--- config.mk ---
export PLATFORM = asap7
export DESIGN_NAME = multicycle_control
export DESIGN_NICKNAME = d
export VERILOG_FILES = /design/src/rtl/riscv_ctl_pkg.sv /design/src/rtl/mem_wait_timer.sv /design/src/rtl/multicycle_control.sv
export SDC_FILE = /design/constraint.sdc
export NUM_CORES = 1
export LEC_CHECK = 0
export BUFFER_PORTS_ARGS = -buffer_cell BUFx2_ASAP7_75t_R
export CORE_MARGIN = 0.5
export CORE_UTILIZATION = 40
export CORNER = TC
export DETAILED_ROUTE_END_ITERATION = 16
export GPL_TIMING_DRIVEN = 0
export PLACE_DENSITY = 0.71
export SLEW_MARGIN = 20
export SYNTH_ARGS = -nofsm -noshare
export SYNTH_HDL_FRONTEND = slang
export SYNTH_SLANG_ARGS = --single-unit
--- constraint.sdc ---
# times in ps, capacitances in fF
create_clock -name clock -period 290 [get_ports clock]
set_input_delay 29 -clock clock [delete_from_list [all_inputs] [get_ports clock]]
set_output_delay 29 -clock clock [all_outputs]
set_load 10 [all_outputs]
--- src/rtl/riscv_ctl_pkg.sv ---
// Shared encodings for the SiMPLE controllers: RV32I opcodes, datapath select
// values and the multi-cycle controller state type.
package riscv_ctl_pkg;

  localparam logic [6:0] OPCODE_LOAD     = 7'b0000011;
  localparam logic [6:0] OPCODE_MISC_MEM = 7'b0001111;
  localparam logic [6:0] OPCODE_OP_IMM   = 7'b0010011;
  localparam logic [6:0] OPCODE_AUIPC    = 7'b0010111;
  localparam logic [6:0] OPCODE_STORE    = 7'b0100011;
  localparam logic [6:0] OPCODE_OP       = 7'b0110011;
  localparam logic [6:0] OPCODE_LUI      = 7'b0110111;
  localparam logic [6:0] OPCODE_BRANCH   = 7'b1100011;
  localparam logic [6:0] OPCODE_JALR     = 7'b1100111;
  localparam logic [6:0] OPCODE_JAL      = 7'b1101111;

  localparam logic [6:0] FUNCT7_MULDIV   = 7'b0000001;

  localparam logic [1:0] NEXT_PC_PC4     = 2'd0;
  localparam logic [1:0] NEXT_PC_PC_IMM  = 2'd1;
  localparam logic [1:0] NEXT_PC_RS1_IMM = 2'd2;

  localparam logic ALU_A_RS1 = 1'b0;
  localparam logic ALU_A_PC  = 1'b1;
  localparam logic ALU_B_RS2 = 1'b0;
  localparam logic ALU_B_IMM = 1'b1;

  localparam logic [1:0] ALU_ADD    = 2'd0;
  localparam logic [1:0] ALU_OP     = 2'd1;
  localparam logic [1:0] ALU_OP_IMM = 2'd2;
  localparam logic [1:0] ALU_BRANCH = 2'd3;

  localparam logic [2:0] WRITEBACK_ALU  = 3'd0;
  localparam logic [2:0] WRITEBACK_DATA = 3'd1;
  localparam logic [2:0] WRITEBACK_IMM  = 3'd2;
  localparam logic [2:0] WRITEBACK_PC4  = 3'd3;

  typedef enum logic [2:0] {
    ST_FETCH     = 3'd0,
    ST_DECODE    = 3'd1,
    ST_EXECUTE   = 3'd2,
    ST_MEM       = 3'd3,
    ST_WRITEBACK = 3'd4,
    ST_TRAP      = 3'd5
  } ctl_state_t;

  function automatic logic is_legal_opcode(input logic [6:0] opcode);
    case (opcode)
      OPCODE_LOAD, OPCODE_MISC_MEM, OPCODE_OP_IMM, OPCODE_AUIPC, OPCODE_STORE,
      OPCODE_OP, OPCODE_LUI, OPCODE_BRANCH, OPCODE_JALR, OPCODE_JAL:
        return 1'b1;
      default:
        return 1'b0;
    endcase
  endfunction

endpackage

--- src/rtl/mem_wait_timer.sv ---
// Counts memory wait cycles since the last clear and flags when the
// configured limit is reached; a limit of 0 never expires.
module mem_wait_timer #(
  parameter int unsigned MEM_TIMEOUT = 16
) (
  input  logic clock,
  input  logic reset_n,
  input  logic clear,
  input  logic count_en,
  output logic expired
);

  localparam int unsigned CW = (MEM_TIMEOUT > 0) ? $clog2(MEM_TIMEOUT + 1) : 1;
  localparam logic [CW-1:0] LIMIT = CW'(MEM_TIMEOUT);

  logic [CW-1:0] count_q;
  logic [CW-1:0] count_d;

  // Saturate at the limit so a long stall cannot wrap back below it.
  always_comb begin
    count_d = count_q;
    if (clear) begin
      count_d = '0;
    end else if (count_en && (count_q != LIMIT)) begin
      count_d = count_q + CW'(1);
    end
  end

  always_ff @(posedge clock or negedge reset_n) begin
    if (!reset_n) begin
      count_q <= '0;
    end else begin
      count_q <= count_d;
    end
  end

  assign expired = (MEM_TIMEOUT != 0) && (count_q == LIMIT);

endmodule

--- src/rtl/multicycle_control.sv ---
// Multi-cycle SiMPLE controller: sequences FETCH/DECODE/EXECUTE/MEM/WRITEBACK,
// waits on memory and M-extension ALU handshakes, and traps on faults.
module multicycle_control
  import riscv_ctl_pkg::*;
#(
  parameter int unsigned MEM_TIMEOUT   = 16,
  parameter int unsigned ENABLE_MULDIV = 1
) (
  input  logic       clock,
  input  logic       reset_n,
  input  logic [6:0] inst_opcode,
  input  logic [6:0] inst_funct7,
  input  logic       take_branch,
  input  logic       inst_mem_ready,
  input  logic       data_mem_ready,
  input  logic       alu_done,
  output logic       inst_mem_read_enable,
  output logic       ir_write_enable,
  output logic       pc_write_enable,
  output logic       regfile_write_enable,
  output logic       alu_operand_a_select,
  output logic       alu_operand_b_select,
  output logic [1:0] alu_op_type,
  output logic       alu_start,
  output logic       data_mem_read_enable,
  output logic       data_mem_write_enable,
  output logic [2:0] reg_writeback_select,
  output logic [1:0] next_pc_select,
  output logic       inst_retired,
  output logic       illegal_inst,
  output logic       bus_error,
  output logic       halted
);

  localparam logic MULDIV_ON = (ENABLE_MULDIV != 0);

  ctl_state_t state_q, state_d;
  logic illegal_q, illegal_d;
  logic bus_error_q, bus_error_d;
  logic alu_busy_q, alu_busy_d;

  logic timer_clear;
  logic timer_count_en;
  logic timer_expired;
  logic is_m_op;
  logic m_wait;

  assign is_m_op = (inst_opcode == OPCODE_OP) && (inst_funct7 == FUNCT7_MULDIV);
  assign m_wait  = MULDIV_ON && is_m_op;

  mem_wait_timer #(
    .MEM_TIMEOUT(MEM_TIMEOUT)
  ) u_mem_wait_timer (
    .clock   (clock),
    .reset_n (reset_n),
    .clear   (timer_clear),
    .count_en(timer_count_en),
    .expired (timer_expired)
  );

  // The counter restarts whenever a fresh memory wait state is entered.
  assign timer_clear = (state_d != state_q) &&
                       ((state_d == ST_FETCH) || (state_d == ST_MEM));

  always_comb begin
    state_d               = state_q;
    illegal_d             = illegal_q;
    bus_error_d           = bus_error_q;
    alu_busy_d            = 1'b0;
    timer_count_en        = 1'b0;
    inst_mem_read_enable  = 1'b0;
    ir_write_enable       = 1'b0;
    pc_write_enable       = 1'b0;
    regfile_write_enable  = 1'b0;
    alu_operand_a_select  = ALU_A_RS1;
    alu_operand_b_select  = ALU_B_RS2;
    alu_op_type           = ALU_ADD;
    alu_start             = 1'b0;
    data_mem_read_enable  = 1'b0;
    data_mem_write_enable = 1'b0;
    reg_writeback_select  = WRITEBACK_ALU;
    next_pc_select        = NEXT_PC_PC4;
    inst_retired          = 1'b0;

    case (state_q)
      ST_FETCH: begin
        inst_mem_read_enable = 1'b1;
        if (inst_mem_ready) begin
          ir_write_enable = 1'b1;
          state_d         = ST_DECODE;
        end else begin
          timer_count_en = 1'b1;
          if (timer_expired) begin
            state_d     = ST_TRAP;
            bus_error_d = 1'b1;
          end
        end
      end

      ST_DECODE: begin
        if (!is_legal_opcode(inst_opcode) || (is_m_op && !MULDIV_ON)) begin
          state_d   = ST_TRAP;
          illegal_d = 1'b1;
        end else begin
          state_d = ST_EXECUTE;
        end
      end

      ST_EXECUTE: begin
        case (inst_opcode)
          OPCODE_LOAD, OPCODE_STORE, OPCODE_JALR: begin
            alu_operand_b_select = ALU_B_IMM;
          end
          OPCODE_AUIPC, OPCODE_JAL: begin
            alu_operand_a_select = ALU_A_PC;
            alu_operand_b_select = ALU_B_IMM;
          end
          OPCODE_OP_IMM: begin
            alu_operand_b_select = ALU_B_IMM;
            alu_op_type          = ALU_OP_IMM;
          end
          OPCODE_OP:     alu_op_type = ALU_OP;
          OPCODE_BRANCH: alu_op_type = ALU_BRANCH;
          default: ;
        endcase

        // alu_busy_q marks the cycles after the start pulse of an M op.
        alu_start = m_wait && !alu_busy_q;
        if (m_wait && !alu_done) begin
          alu_busy_d = 1'b1;
        end else if ((inst_opcode == OPCODE_LOAD) || (inst_opcode == OPCODE_STORE)) begin
          state_d = ST_MEM;
        end else if ((inst_opcode == OPCODE_BRANCH) || (inst_opcode == OPCODE_MISC_MEM)) begin
          pc_write_enable = 1'b1;
          inst_retired    = 1'b1;
          state_d         = ST_FETCH;
        end else begin
          state_d = ST_WRITEBACK;
        end
      end

      ST_MEM: begin
        if (inst_opcode == OPCODE_LOAD) begin
          data_mem_read_enable = 1'b1;
        end else begin
          data_mem_write_enable = 1'b1;
        end
        if (data_mem_ready) begin
          if (inst_opcode == OPCODE_LOAD) begin
            state_d = ST_WRITEBACK;
          end else begin
            pc_write_enable = 1'b1;
            inst_retired    = 1'b1;
            state_d         = ST_FETCH;
          end
        end else begin
          timer_count_en = 1'b1;
          if (timer_expired) begin
            state_d     = ST_TRAP;
            bus_error_d = 1'b1;
          end
        end
      end

      ST_WRITEBACK: begin
        regfile_write_enable = 1'b1;
        pc_write_enable      = 1'b1;
        inst_retired         = 1'b1;
        state_d              = ST_FETCH;
        case (inst_opcode)
          OPCODE_LOAD:             reg_writeback_select = WRITEBACK_DATA;
          OPCODE_LUI:              reg_writeback_select = WRITEBACK_IMM;
          OPCODE_JAL, OPCODE_JALR: reg_writeback_select = WRITEBACK_PC4;
          default:                 reg_writeback_select = WRITEBACK_ALU;
        endcase
      end

      ST_TRAP: state_d = ST_TRAP;

      default: state_d = ST_TRAP;
    endcase

    if (pc_write_enable) begin
      case (inst_opcode)
        OPCODE_BRANCH: next_pc_select = take_branch ? NEXT_PC_PC_IMM : NEXT_PC_PC4;
        OPCODE_JALR:   next_pc_select = NEXT_PC_RS1_IMM;
        OPCODE_JAL:    next_pc_select = NEXT_PC_PC_IMM;
        default:       next_pc_select = NEXT_PC_PC4;
      endcase
    end
  end

  always_ff @(posedge clock or negedge reset_n) begin
    if (!reset_n) begin
      state_q     <= ST_FETCH;
      illegal_q   <= 1'b0;
      bus_error_q <= 1'b0;
      alu_busy_q  <= 1'b0;
    end else begin
      state_q     <= state_d;
      illegal_q   <= illegal_d;
      bus_error_q <= bus_error_d;
      alu_busy_q  <= alu_busy_d;
    end
  end

  assign illegal_inst = illegal_q;
  assign bus_error    = bus_error_q;
  assign halted       = (state_q == ST_TRAP);

endmodule

# Yosys cells after proc, flatten, opt, wreduce, memory -nomap -nowiden
# Index checks and enable logic that the tools add are counted.
# Widths: inputs -> output; s select.
[op_classes]
eq_ne = 22
add_sub_neg = 1
n_bitwise = 1
muxes = 47
n_reduce_logical = 20
[op_table]
columns = ["operator", "n"]
rows = [
  ["$mux 1", 27],
  ["$mux 3", 8],
  ["$eq 7x6->1 const B", 3],
  ["$eq 7x7->1 const B", 3],
  ["$pmux 2 s3", 3],
  ["$pmux 3 s5", 1],
  ["$eq 7x5->1 const B", 2],
  ["$mux 5", 2],
  ["$reduce_or 10->1", 1],
  ["$eq 3x2->1 const B", 3],
  ["$eq 7x1->1 const B", 1],
  ["$eq 7x2->1 const B", 1],
  ["$eq 7x4->1 const B", 1],
  ["$eq 3x3->1 const B", 2],
  ["$logic_not 3->1", 2],
  ["$mux 2", 3],
  ["$reduce_or 6->1", 1],
  ["$add 5x1->5 const B", 1],
  ["$eq 5x5->1 const B", 1],
  ["$logic_and 1x1->1", 5],
  ["$ne 5x5->1 const B", 1],
  ["$ne 2x2->1 const B", 2],
  ["$pmux 1 s2", 2],
  ["$reduce_bool 2->1", 2],
  ["9 further kinds", 13],
]
[word_totals]
output_inout_bits = 20
wordCells = 96
ff_bits = 11
inputBits = 20

# Longest topological paths before layout
# Gate-level depths: netlist of run 1.
[logic_depth]
depth_word = 10
ltp_mapped = 10

# Hierarchy
# Synthesis of run 1 repeated with hierarchy kept, for this count alone.
[unflattened]
hier_cells = 134
area_unflattened_um2 = 15.557
[by_module_without_submodules]
columns = ["module", "area_per_inst_um2", "instances", "seq_area_each_um2", "cells_each"]
rows = [
  ["multicycle_control", 11.431, 1, 2.274, 108],
  ["mem_wait_timer", 4.126, 1, 1.895, 26],
]

# Least setup slack after synthesis of run 1
# No wires, ideal clock.
[synth_path]
path_type = "register to output"
startpoint = "register state_q[0]"
endpoint = "output port next_pc_select[1]"
path_slack_ps = -63.4
n_path_buf = 1
arrival_ps = 324.4
required_time_ps = 261.0
path_stages_with_launch = 6
path_cell_list = "DFFASRHQNx1 -> INVx2 -> AND4x1 -> AO221x1 -> BUFx2 -> AND3x1"
[synth_via]
elab_chain_cells = 3
[synth_rtl]
columns = ["item", "line", "text"]
rows = [
  ["from (decl)", "multicycle_control.sv:37", "ctl_state_t state_q, state_d;"],
  ["from (signal assigned)", "multicycle_control.sv:200", "state_q <= state_d;"],
  ["$eq 3x3->1 or $eq 3x2->1 (tied branches)", "--", ""],
  ["$pmux 1 s3 *", "--", ""],
  ["net inst_retired", "multicycle_control.sv:29", "output logic inst_retired,"],
  ["$mux 2 *", "multicycle_control.sv:183", "if (pc_write_enable) begin"],
  ["to (decl)", "multicycle_control.sv:28", "output logic [1:0] next_pc_select,"],
]
# Mark *: on every way through the listed nets, which the timed path passes. The rest lies on a longest branch.

# Worst setup path in the final report of run 1
[layout_path]
startpoint = "register state_q[0]"
endpoint = "register u_mem_wait_timer.count_q[1]"
[layout_via]
elab_chain_cells = 7
[layout_rtl]
columns = ["item", "line", "text"]
rows = [
  ["$mux 3", "multicycle_control.sv:93, multicycle_control.sv:158", ""],
  ["$mux 3, on equally long branches", "multicycle_control.sv:148, multicycle_control.sv:88", ""],
  ["$pmux 3 s5", "multicycle_control.sv:85", "case (state_q)"],
  ["$eq 3x2->1 or $logic_not 3->1 (tied branches)", "multicycle_control.sv:63", "((state_d == ST_FETCH) || (state_d == ST_MEM));"],
  ["$logic_or 1x1->1", "multicycle_control.sv:63", ""],
  ["$logic_and 1x1->1", "multicycle_control.sv:62", "assign timer_clear = (state_d != state_q) &&"],
  ["$mux 5 or $reduce_bool 2->1 (tied branches)", "--", ""],
  ["to (signal assigned)", "mem_wait_timer.sv:33", "count_q <= count_d;"],
  ["to (decl)", "mem_wait_timer.sv:16", "logic [CW-1:0] count_q;"],
]
# Parallel ways exist; a longest one is shown, timed or not.
# A chain may end at the register's enable or synchronous reset.

==> results of run 1 <==
-- report_power, final --
group / switching, mW / total, mW / internal (mW)
registers: 0.0108 / 0.0596 / 0.0489
logic: 0.0298 / 0.0514 / 0.0216
clock network: 0.0146 / 0.0285 / 0.0140
total: 0.0551 / 0.140 / 0.0844
-- stage by stage --
stage                     utilization  cells  power [mW]  cell area [sq um]  TNS (ps)
after floorplan                     -    156      0.0996               17.3      -121
after global placement          0.538    238       0.111               21.3      -294
after detailed placement        0.538    238       0.112               21.3      -321
after CTS                       0.570    248       0.140               22.6      -196
after global routing            0.576    250       0.145               22.8      -263
final                           0.576    250       0.140               22.8      -208
-- final timing paths --
kind | start | to | slack [ps] | cells past startpoint
setup / recovery | state_q[0] | u_mem_wait_timer.count_q[1] | -31 | 9
hold / removal | reset_n | u_mem_wait_timer.count_q[3] | -0.5 | 2
setup reg to reg | state_q[0] | u_mem_wait_timer.count_q[1] | -31 | 9
hold reg to reg | bus_error | bus_error | 56 | 1
max in group asynchronous | reset_n | state_q[1] | 271 | 2
min in group clock | alu_done | alu_busy_q | 21 | 4
-- registers in the layout, indices dropped and copies added, names as in the netlist --
signal / cells
u_mem_wait_timer.count_q: 5
state_q: 3
alu_busy_q: 1
bus_error: 1
illegal_inst: 1
-- timing repair --
item	in CTS	in global routing
hold buffers	1	0
pin swaps	12	2
gates resized for setup	15	4
setup buffers	7	2
setup endpoints to repair	12	12
endpoints found under the hold margin	11	0
-- synthesized netlist by cell type (2+ instances only) --
library cell / n / area [sq um]
OR3x1: 8 / 0.700
OA21x2: 9 / 0.919
AOI21x1: 2 / 0.233
INVx1: 18 / 0.787
BUFx6f: 4 / 0.583
AND3x1: 9 / 0.787
NOR2x1: 9 / 0.787
AND4x1: 6 / 0.612
AO21x1: 10 / 0.875
AND5x1: 2 / 0.233
INVx3: 2 / 0.146
OAI21x1: 3 / 0.350
OR2x2: 4 / 0.350
DFFASRHQNx1: 11 / 4.17
OR4x1: 4 / 0.408
OR4x2: 5 / 0.583
AND2x2: 8 / 0.700
NAND2x1: 10 / 0.875
BUFx2: 4 / 0.292
INVx2: 2 / 0.117
-- placed cells by master (no fill, tap or decap), types with 2 or more instances in the layout --
cell type    netlist  layout
BUFx6f             4       7
DFFASRHQNx1       11      11
INVx3              2       3
AND3x1             9       7
OR2x2              4       4
AND4x1             6       4
OR4x2              5       5
NAND2x1           10      10
BUFx3              0      14
INVx2              2       2
AND2x2             8       8
NOR2x1             9       8
OR3x1              8       8
BUFx2              4      35
AND4x2             1       3
OR4x1              4       4
AOI21x1            2       2
AO21x1            10      10
AND3x2             1       2
OAI21x1            3       3
OA21x2             9       9
INVx1             18      17
TIEHIx1            1      11
-- layer usage --
layer / GRT usage / up-vias / share of wire
M5: 0.0249 / 0 / 0.036
M7: 0 / - / 0
M2: 0.193 / 785 / 0.40
M4: 0.0177 / 25 / 0.089
M3: 0.161 / 98 / 0.48
M6: 0 / 0 / 0
M1: - / 610 / -
-- cells by family (layout without fill, tap and decap cells) --
kind of cell / after synthesis / after routing / share of synthesized area
compound gates: 31 / 31 / 0.209
buf+inv: 31 / 79 / 0.128
flops: 11 / 11 / 0.250
other cells: 2 / 12 / 0.00524
simple gates: 71 / 71 / 0.408
-- layout make-up --
class / instances / area [sq um]
tie cells: 12 / 0.525
multi-input cells: 102 / 10.7
well taps: 46 / 1.34
inverters: 22 / 1.08
repair buffers: 46 / 3.82
flip-flops and latches: 11 / 4.17
clock buffers: 4 / 0.292
fillers: 244 / 16.8
plain buffers: 7 / 0.889
==> results.sh, run 1 <==
export IMPL_max_stage_delay_ps=80
export IMPL_worstPathMaxFanout=5
export IMPL_cts_root_buf="BUFx2"
export IMPL_routedWlPerCell_microns=1.44
export IMPL_hpwl_microns=287
export IMPL_critPathKind="reg2reg"
export IMPL_cts_max_path_buffers=2
export IMPL_numCtsBuffers=3
export IMPL_async_flop_share=1.00
export IMPL_failed_checks="hold timing, setup timing"
export IMPL_synthCells=146
export IMPL_hold_class="in2async"
export IMPL_grtUsageTotal=0.0816
export IMPL_fmax_mhz=3120
export IMPL_worstPathArrival_ps=343
export IMPL_whs_ps=-0.514
export IMPL_wl_m2_microns=143
export IMPL_post_route_period_util=1.11
export IMPL_vdd_drop_max_v=0.00275
export IMPL_drc=0
export IMPL_cp_required_ps=312
export IMPL_die_area_sq_um=55.6
export IMPL_ys_seq_elements=11
export IMPL_rsz0062_at_grt="yes"
export IMPL_num_io_pins=40
export IMPL_grt_pass1_vias=1419
export IMPL_start_util=0.422
export IMPL_slowest_stage="DFFASRHQNx1"
export IMPL_area_growth_pct=36.7
export IMPL_synthFlopType="DFFASRHQNx1"
export IMPL_num_nets_final=225
export IMPL_coreArea_sq_um=39.6
export IMPL_clock_skew_ps=3.52
export IMPL_dr_wl_m3_microns=172
export IMPL_setup_slack_ps=-30.8
export IMPL_finalSetupViolations=9
export IMPL_cts_sinks=11
export IMPL_min_period_ps=321
export IMPL_cap_violations=0
export IMPL_routed_via_count=1518
export IMPL_max_slew_margin=0.831
export IMPL_fp_dieH_microns=7.46
export IMPL_clk_pin_slew_ps=22
export IMPL_hold_violations=4
export IMPL_place_gp_congestion=0.498
export IMPL_crit_family="simple AND/OR/NAND/NOR gates"
export IMPL_m4_length_microns=32
export IMPL_clock_latency_ps=40
export IMPL_status="finished with violations"
export IMPL_crit_chain="BUFx3 > OR3x1 > OA21x2 > OR3x1 > NAND2x1 > OR3x1 > OA21x2 > AO21x1 > OA21x2"
export IMPL_dr_pass1_iters=2
export IMPL_power_leakage_nw=23.1
export IMPL_power_density_mw_per_mm2=6120
export IMPL_antenna_cells=0
export IMPL_num_rows=23
export IMPL_grt_pass1_wl_microns=609
export IMPL_grt_max_degree=12
export IMPL_yosysWarnings=1
export IMPL_overflow=0
export IMPL_critPathBufInv=1
export IMPL_endpoint_kind="register"
export IMPL_mappedNetlistArea_sq_um=16.7
export IMPL_drive_gt1_frac=0.495
export IMPL_htree_levels=1
export IMPL_viasPerCell=6.07
export IMPL_drt_iter0_drc=25
export IMPL_io_buffers=36
export IMPL_cp_start_kind="register"
export IMPL_synth_cell_type_count=36
export IMPL_preCtsSetupSlack_ps=-72.0
export IMPL_cts_tree="built"
export IMPL_drv_slew=0
export IMPL_tightest_slew_ps=54.0
export IMPL_drt_wl_total_microns=361
export IMPL_avgSynthCellArea_sq_um=0.114
export IMPL_ys_seq_area_frac=0.250
export IMPL_chipWidth_microns=7.46
export IMPL_antenna_left=0
(Power assumes the default switching activity.)
==> run 2, diff against run 1 <==
ABC_AREA = 1   (was unset)
PLACE_DENSITY = 0.68   (was 0.71)
==> results.sh, run 2 <==
export IMPL_mostFrequentLayoutCells="BUFx2, NAND2x1, INVx1, BUFx3, NOR2x1"
export IMPL_synthCells=195
export IMPL_clock_skew_ps=2.22
export IMPL_sw_frac_of_total=0.549
export IMPL_filler_cell_count=296
export IMPL_setup_slack_ps=-13.3
export IMPL_clk_pin_slew_ps=22
export IMPL_start_util=0.419
export IMPL_p_seq_frac=0.151
export IMPL_max_slew_margin=0.775
export IMPL_grtUsagem3=0.139
export IMPL_cts_root_buf="BUFx2"
export IMPL_synthFlopType="DFFASRHQNx1"
export IMPL_ys_seq_area_frac=0.182
export IMPL_die_area_sq_um=73.5
export IMPL_p_int_uw=213
export IMPL_avgSynthCellArea_sq_um=0.118
export IMPL_yosysTopAreaCell="DFFASRHQNx1"
export IMPL_power_density_mw_per_mm2=15300
export IMPL_antenna_left=0
export IMPL_rr_startpoint="state_q[1]"
export IMPL_ys_top_cells_by_count="NAND2x1, INVx1, NOR2x1"
export IMPL_place_gp_congestion=0.512
export IMPL_cts_sinks=11
export IMPL_async_flop_share=1.00
export IMPL_switchingPower_uw=259
export IMPL_cts_max_path_buffers=2
export IMPL_failed_checks="setup timing"
export IMPL_power_share_clock=0.063
export IMPL_m2_usage=0.185
export IMPL_cp_start_kind="register"
export IMPL_endpoint_kind="primary output"
export IMPL_drv_slew=0
export IMPL_overflow=0
export IMPL_grt_util_m4=0.0143
export IMPL_htree_levels=1
export IMPL_num_rows=27
export IMPL_drt_iter0_drc=21
export IMPL_synth_cell_type_count=33
export IMPL_grt_busiest_layer="M2"
export IMPL_viasPerCell=5.42
export IMPL_routed_via_count=1750
export IMPL_drive_gt1_frac=0.461
export IMPL_yosysWarnings=1
export IMPL_drt_wl_total_microns=414
export IMPL_synth_area_top_cells="DFFASRHQNx1, NAND2x1, NOR2x1"
export IMPL_cts_tree="built"
export IMPL_rsz0062_at_grt="yes"
export IMPL_worstPathMaxFanout=5
export IMPL_post_route_period_util=1.05
export IMPL_status="finished with violations"
export IMPL_coreArea_sq_um=54.7
export IMPL_cp_required_ps=261
export IMPL_clock_latency_ps=41
export IMPL_critPathKind="reg2out"
export IMPL_largest_reg_flops=5
export IMPL_grt_max_degree=9
export IMPL_final_common_cell="BUFx2"
export IMPL_hold_class="in2async"
export IMPL_biggestRegsByFlops="u_mem_wait_timer.count_q: 5 flops, state_q: 3 flops"
export IMPL_hpwl_microns=330
export IMPL_grt_pass1_wl_microns=730
export IMPL_synth_most_common_cell="NAND2x1"
export IMPL_setup_tns_ps=-86.3
export IMPL_dr_pass1_iters=3
export IMPL_antenna_cells=0
export IMPL_hold_violations=0
export IMPL_finalSetupViolations=9
export IMPL_dp_cells=294
export IMPL_tightest_slew_ps=71.9
export IMPL_cap_violations=0
export IMPL_instances_no_fill=323
export IMPL_mappedNetlistArea_sq_um=22.9
export IMPL_num_io_pins=40
export IMPL_routedWlPerCell_microns=1.28
export IMPL_power_leakage_nw=28.1
export IMPL_yosysTopAreaCellShare=0.182
export IMPL_fp_dieH_microns=8.57
export IMPL_area_growth_pct=34.8
export IMPL_drc=0
export IMPL_min_period_ps=303
export IMPL_chipWidth_microns=8.57
export IMPL_numCtsBuffers=3
export IMPL_fmax_mhz=3300
export IMPL_num_nets_final=290
export IMPL_p_comb_frac=0.786
export IMPL_grtUsageTotal=0.0757
export IMPL_cp_startpoint="state_q[2]"
export IMPL_grt_pass1_vias=1708
export IMPL_regMostFlops="u_mem_wait_timer.count_q"
export IMPL_ys_seq_elements=11
export IMPL_io_buffers=35
export IMPL_vdd_drop_max_v=0.00319
export IMPL_worstPathArrival_ps=274
[run 2: cell types whose count changed after synthesis, moves of 6 or more]
cell,previous run,this run
OR3x1,8,1
INVx1,18,30
OA21x2,9,3
NAND2x2,1,9
NOR2x2,0,12
AO21x1,10,1
NAND3x1,0,9
NOR2x1,9,21
OAI21x1,3,11
AOI21x1,2,9
NOR3x1,1,7
NAND2x1,10,34
[run 2: worst paths after layout]
kind,end,slack (ps),depth (start not counted)
min in group clock,state_q[2],32,3
min,u_mem_wait_timer.count_q[2],11,3
max reg2reg,u_mem_wait_timer.count_q[1],-10,11
min reg2reg,illegal_inst,56,1
max,next_pc_select[0],-13,8
max in group asynchronous,alu_busy_q,232,4
[run 2: area by class of cell]
type / count / area [sq um] / area share
well taps: 54 / 1.57 / 0.0509
tie cells: 12 / 0.525 / 0.0170
clock buffers: 4 / 0.292 / 0.00943
flip-flops and latches: 11 / 4.17 / 0.135
plain buffers: 5 / 0.539 / 0.0174
repair buffers: 61 / 5.41 / 0.175
multi-input cells: 143 / 16.8 / 0.544
inverters: 33 / 1.59 / 0.0514
[run 2: power by group through the flow]
stage / clock network [mW] / registers [mW] / logic, mW
final: 0.0298 / 0.0712 / 0.371
after global routing: 0.0321 / 0.0722 / 0.386
after CTS: 0.0302 / 0.0713 / 0.369
after detailed placement: 0 / 0.0801 / 0.330
after global placement: 0 / 0.0794 / 0.328
after floorplan: 0 / 0.0776 / 0.293
[run 2: per-stage QoR]
step	hold slack [ps]	utilization	power [mW]	setup slack, ps	instance area, sq um
global route	8.93	0.565	0.490	-23.3	30.9
floorplan	7.84	-	0.370	-60.3	23.6
CTS	10.5	0.559	0.471	-13.6	30.6
detailed placement	33.9	0.506	0.410	-75.9	27.7
global placement	33.6	0.506	0.408	-73.9	27.7
finish	10.8	0.565	0.472	-13.3	30.9
[run 2: logic make-up after synthesis]
kind of cell | after synthesis | share of synthesized area
AOI/OAI and AO/OA | 28 | 0.142
xor gates and xnor gates | 3 | 0.0210
buffers and inverters | 39 | 0.0997
DFF | 11 | 0.182
other | 2 | 0.00381
and+or+nand+nor | 112 | 0.552
[run 2: what timing repair did]
action	CTS	global route
setup buffers	21	2
endpoints found under the hold margin	11	0
pin swaps	25	17
resized for setup	23	7
endpoints found under the setup margin	18	12
hold buffers	3	0
[run 2: routing by layer]
layer	vias to the layer above	part of all wire	routed length (microns)
M1	737	-	-
M2	909	0.42	175
M3	81	0.47	195
M4	23	0.060	25
M5	0	0.041	17
M6	0	0	0
M7	-	0	0
[run 2: critical path: stages, from the launching register on]
cell         delay, ps
DFFASRHQNx1         76
NAND2x2             28
NOR2x1              22
INVx2               14
NOR2x2              11
AOI21x1             18
NAND2x2             16
AND2x2              24
BUFx6f              22
==> run 3, diff against run 2 <==
SETUP_SLACK_MARGIN = 2.0   (was unset)
==> results.sh, run 3 (synthesized netlist as in run 2, its figures left out) <==
export IMPL_antenna_cells=0
export IMPL_crit_family="simple AND/OR/NAND/NOR gates"
export IMPL_numCtsBuffers=3
export IMPL_setup_tns_ps=-86.3
export IMPL_max_stage_delay_ps=76
export IMPL_dr_pass1_iters=3
export IMPL_routed_top_layer="M5"
export IMPL_dr_wl_m3_microns=195
export IMPL_r2r_slack_ps=-10
export IMPL_multi_input_area_sq_um=16.8
export IMPL_final_common_cell="BUFx2"
export IMPL_wl_m2_microns=175
export IMPL_stdcell_area_sq_um=31.0
export IMPL_fmax_mhz=3300
export IMPL_grt_max_degree=9
export IMPL_drt_iter0_drc=21
export IMPL_min_period_ps=303
export IMPL_die_area_sq_um=73.5
export IMPL_crit_chain="NAND2x2 > NOR2x1 > INVx2 > NOR2x2 > AOI21x1 > NAND2x2 > AND2x2 > BUFx6f"
export IMPL_grt_pass1_wl_microns=733
export IMPL_finalSetupViolations=9
export IMPL_routedWlPerCell_microns=1.28
export IMPL_power_leakage_nw=28.4
export IMPL_num_io_pins=40
export IMPL_status="finished with violations"
export IMPL_drt_wl_total_microns=414
export IMPL_cp_required_ps=261
export IMPL_num_rows=27
export IMPL_worstPathMaxFanout=5
export IMPL_tightest_slew_ps=71.9
export IMPL_clock_skew_ps=2.22
export IMPL_slowest_stage="DFFASRHQNx1"
export IMPL_critPathKind="reg2out"
export IMPL_hold_violations=0
export IMPL_biggestRegsByFlops="u_mem_wait_timer.count_q: 5 flops, state_q: 3 flops"
export IMPL_endpoint_kind="primary output"
export IMPL_coreArea_sq_um=54.7
export IMPL_drv_slew=0
export IMPL_hold_class="in2async"
export IMPL_rsz0062_at_grt="yes"
export IMPL_grtUsageTotal=0.0760
export IMPL_place_gp_congestion=0.512
export IMPL_chipWidth_microns=8.57
export IMPL_area_growth_pct=35.0
export IMPL_filler_cell_count=294
export IMPL_worstPathArrival_ps=274
export IMPL_hpwl_microns=330
export IMPL_cp_start_kind="register"
export IMPL_routed_via_count=1750
export IMPL_io_buffers=35
export IMPL_setup_slack_ps=-13.3
export IMPL_post_route_period_util=1.05
export IMPL_cts_tree="built"
export IMPL_finalCoreUtilization=0.566
export IMPL_clock_latency_ps=41
export IMPL_grt_pass1_vias=1713
export IMPL_power_density_mw_per_mm2=15200
export IMPL_crit_path_frequent_cell="NAND2x2"
export IMPL_critPathBufInv=2
export IMPL_mostFrequentLayoutCells="BUFx2, NAND2x1, INVx1, BUFx3, NOR2x1"
export IMPL_cts_sinks=11
export IMPL_viasPerCell=5.42
export IMPL_vdd_drop_max_v=0.00319
export IMPL_drc=0
export IMPL_fp_dieH_microns=8.57
export IMPL_antenna_left=0
export IMPL_clk_pin_slew_ps=22
export IMPL_largest_reg_flops=5
export IMPL_failed_checks="setup timing"
export IMPL_m4_length_microns=26
export IMPL_cap_violations=0
export IMPL_regArea_sq_um=4.17
export IMPL_dpl_cell_area_sq_um=27.7
export IMPL_overflow=0
export IMPL_cts_max_path_buffers=2
export IMPL_htree_levels=1
export IMPL_regMostFlops="u_mem_wait_timer.count_q"
export IMPL_drive_gt1_frac=0.461
export IMPL_cts_root_buf="BUFx2"
export IMPL_max_slew_margin=0.775
export IMPL_start_util=0.419
export IMPL_num_nets_final=290
-- run 3: cell count changes in the layout (fill, tap and decap cells not counted) --
| cell | change |
|---|---|
| BUFx4f | -2 |
| BUFx6f | +2 |
-- run 3: what timing repair did --
action | CTS | global route
resized for setup | 24 | 8
pin swaps | 25 | 17
setup buffers | 21 | 2
hold endpoints to repair | 11 | 0
hold buffers | 3 | 0
setup endpoints to repair | 18 | 12
-- run 3: tightest hold or removal path, delay by kind of cell --
kind                   cells  cell delay (ps)
buffers and inverters      3               54
-- run 3: where the power goes --
group          internal [mW]  leakage, nW  switching [mW]
sequential            0.0584         1.78          0.0127
clock                 0.0140        0.273          0.0158
combinational          0.140         26.3           0.230
-- run 3: path summary, 6_finish.rpt --
path,end,depth (start not counted),start
min in group clock,state_q[2],3,data_mem_ready
max,next_pc_select[0],8,state_q[2]
min reg2reg,illegal_inst,1,illegal_inst
max in group asynchronous,alu_busy_q,4,reset_n
max reg2reg,u_mem_wait_timer.count_q[1],11,state_q[1]
min,u_mem_wait_timer.count_q[2],3,reset_n
-- run 3: layout make-up --
type / instances / area share
tie: 12 / 0.0169
tap: 54 / 0.0508
clock buffer: 4 / 0.00941
sequential: 11 / 0.135
inverter: 33 / 0.0513
timing repair buffer: 61 / 0.176
buffer: 5 / 0.0174
multi-input combinational: 143 / 0.543
-- run 3: per-stage QoR --
step                setup WS, ps  total power [mW]  instances  hold WS, ps
finish                     -13.3             0.472        323         10.8
global route               -23.3             0.490        323         8.93
CTS                        -13.6             0.471        321         10.5
detailed placement         -75.9             0.410        294         33.9
global placement           -73.9             0.408        294         33.6
floorplan                  -60.3             0.370        205         7.84
-- run 3: metal layers --
layer,up-vias,track usage
M7,-,0
M6,0,0
M5,0,0.0305
M4,23,0.0143
M3,81,0.140
M2,909,0.185
M1,737,-
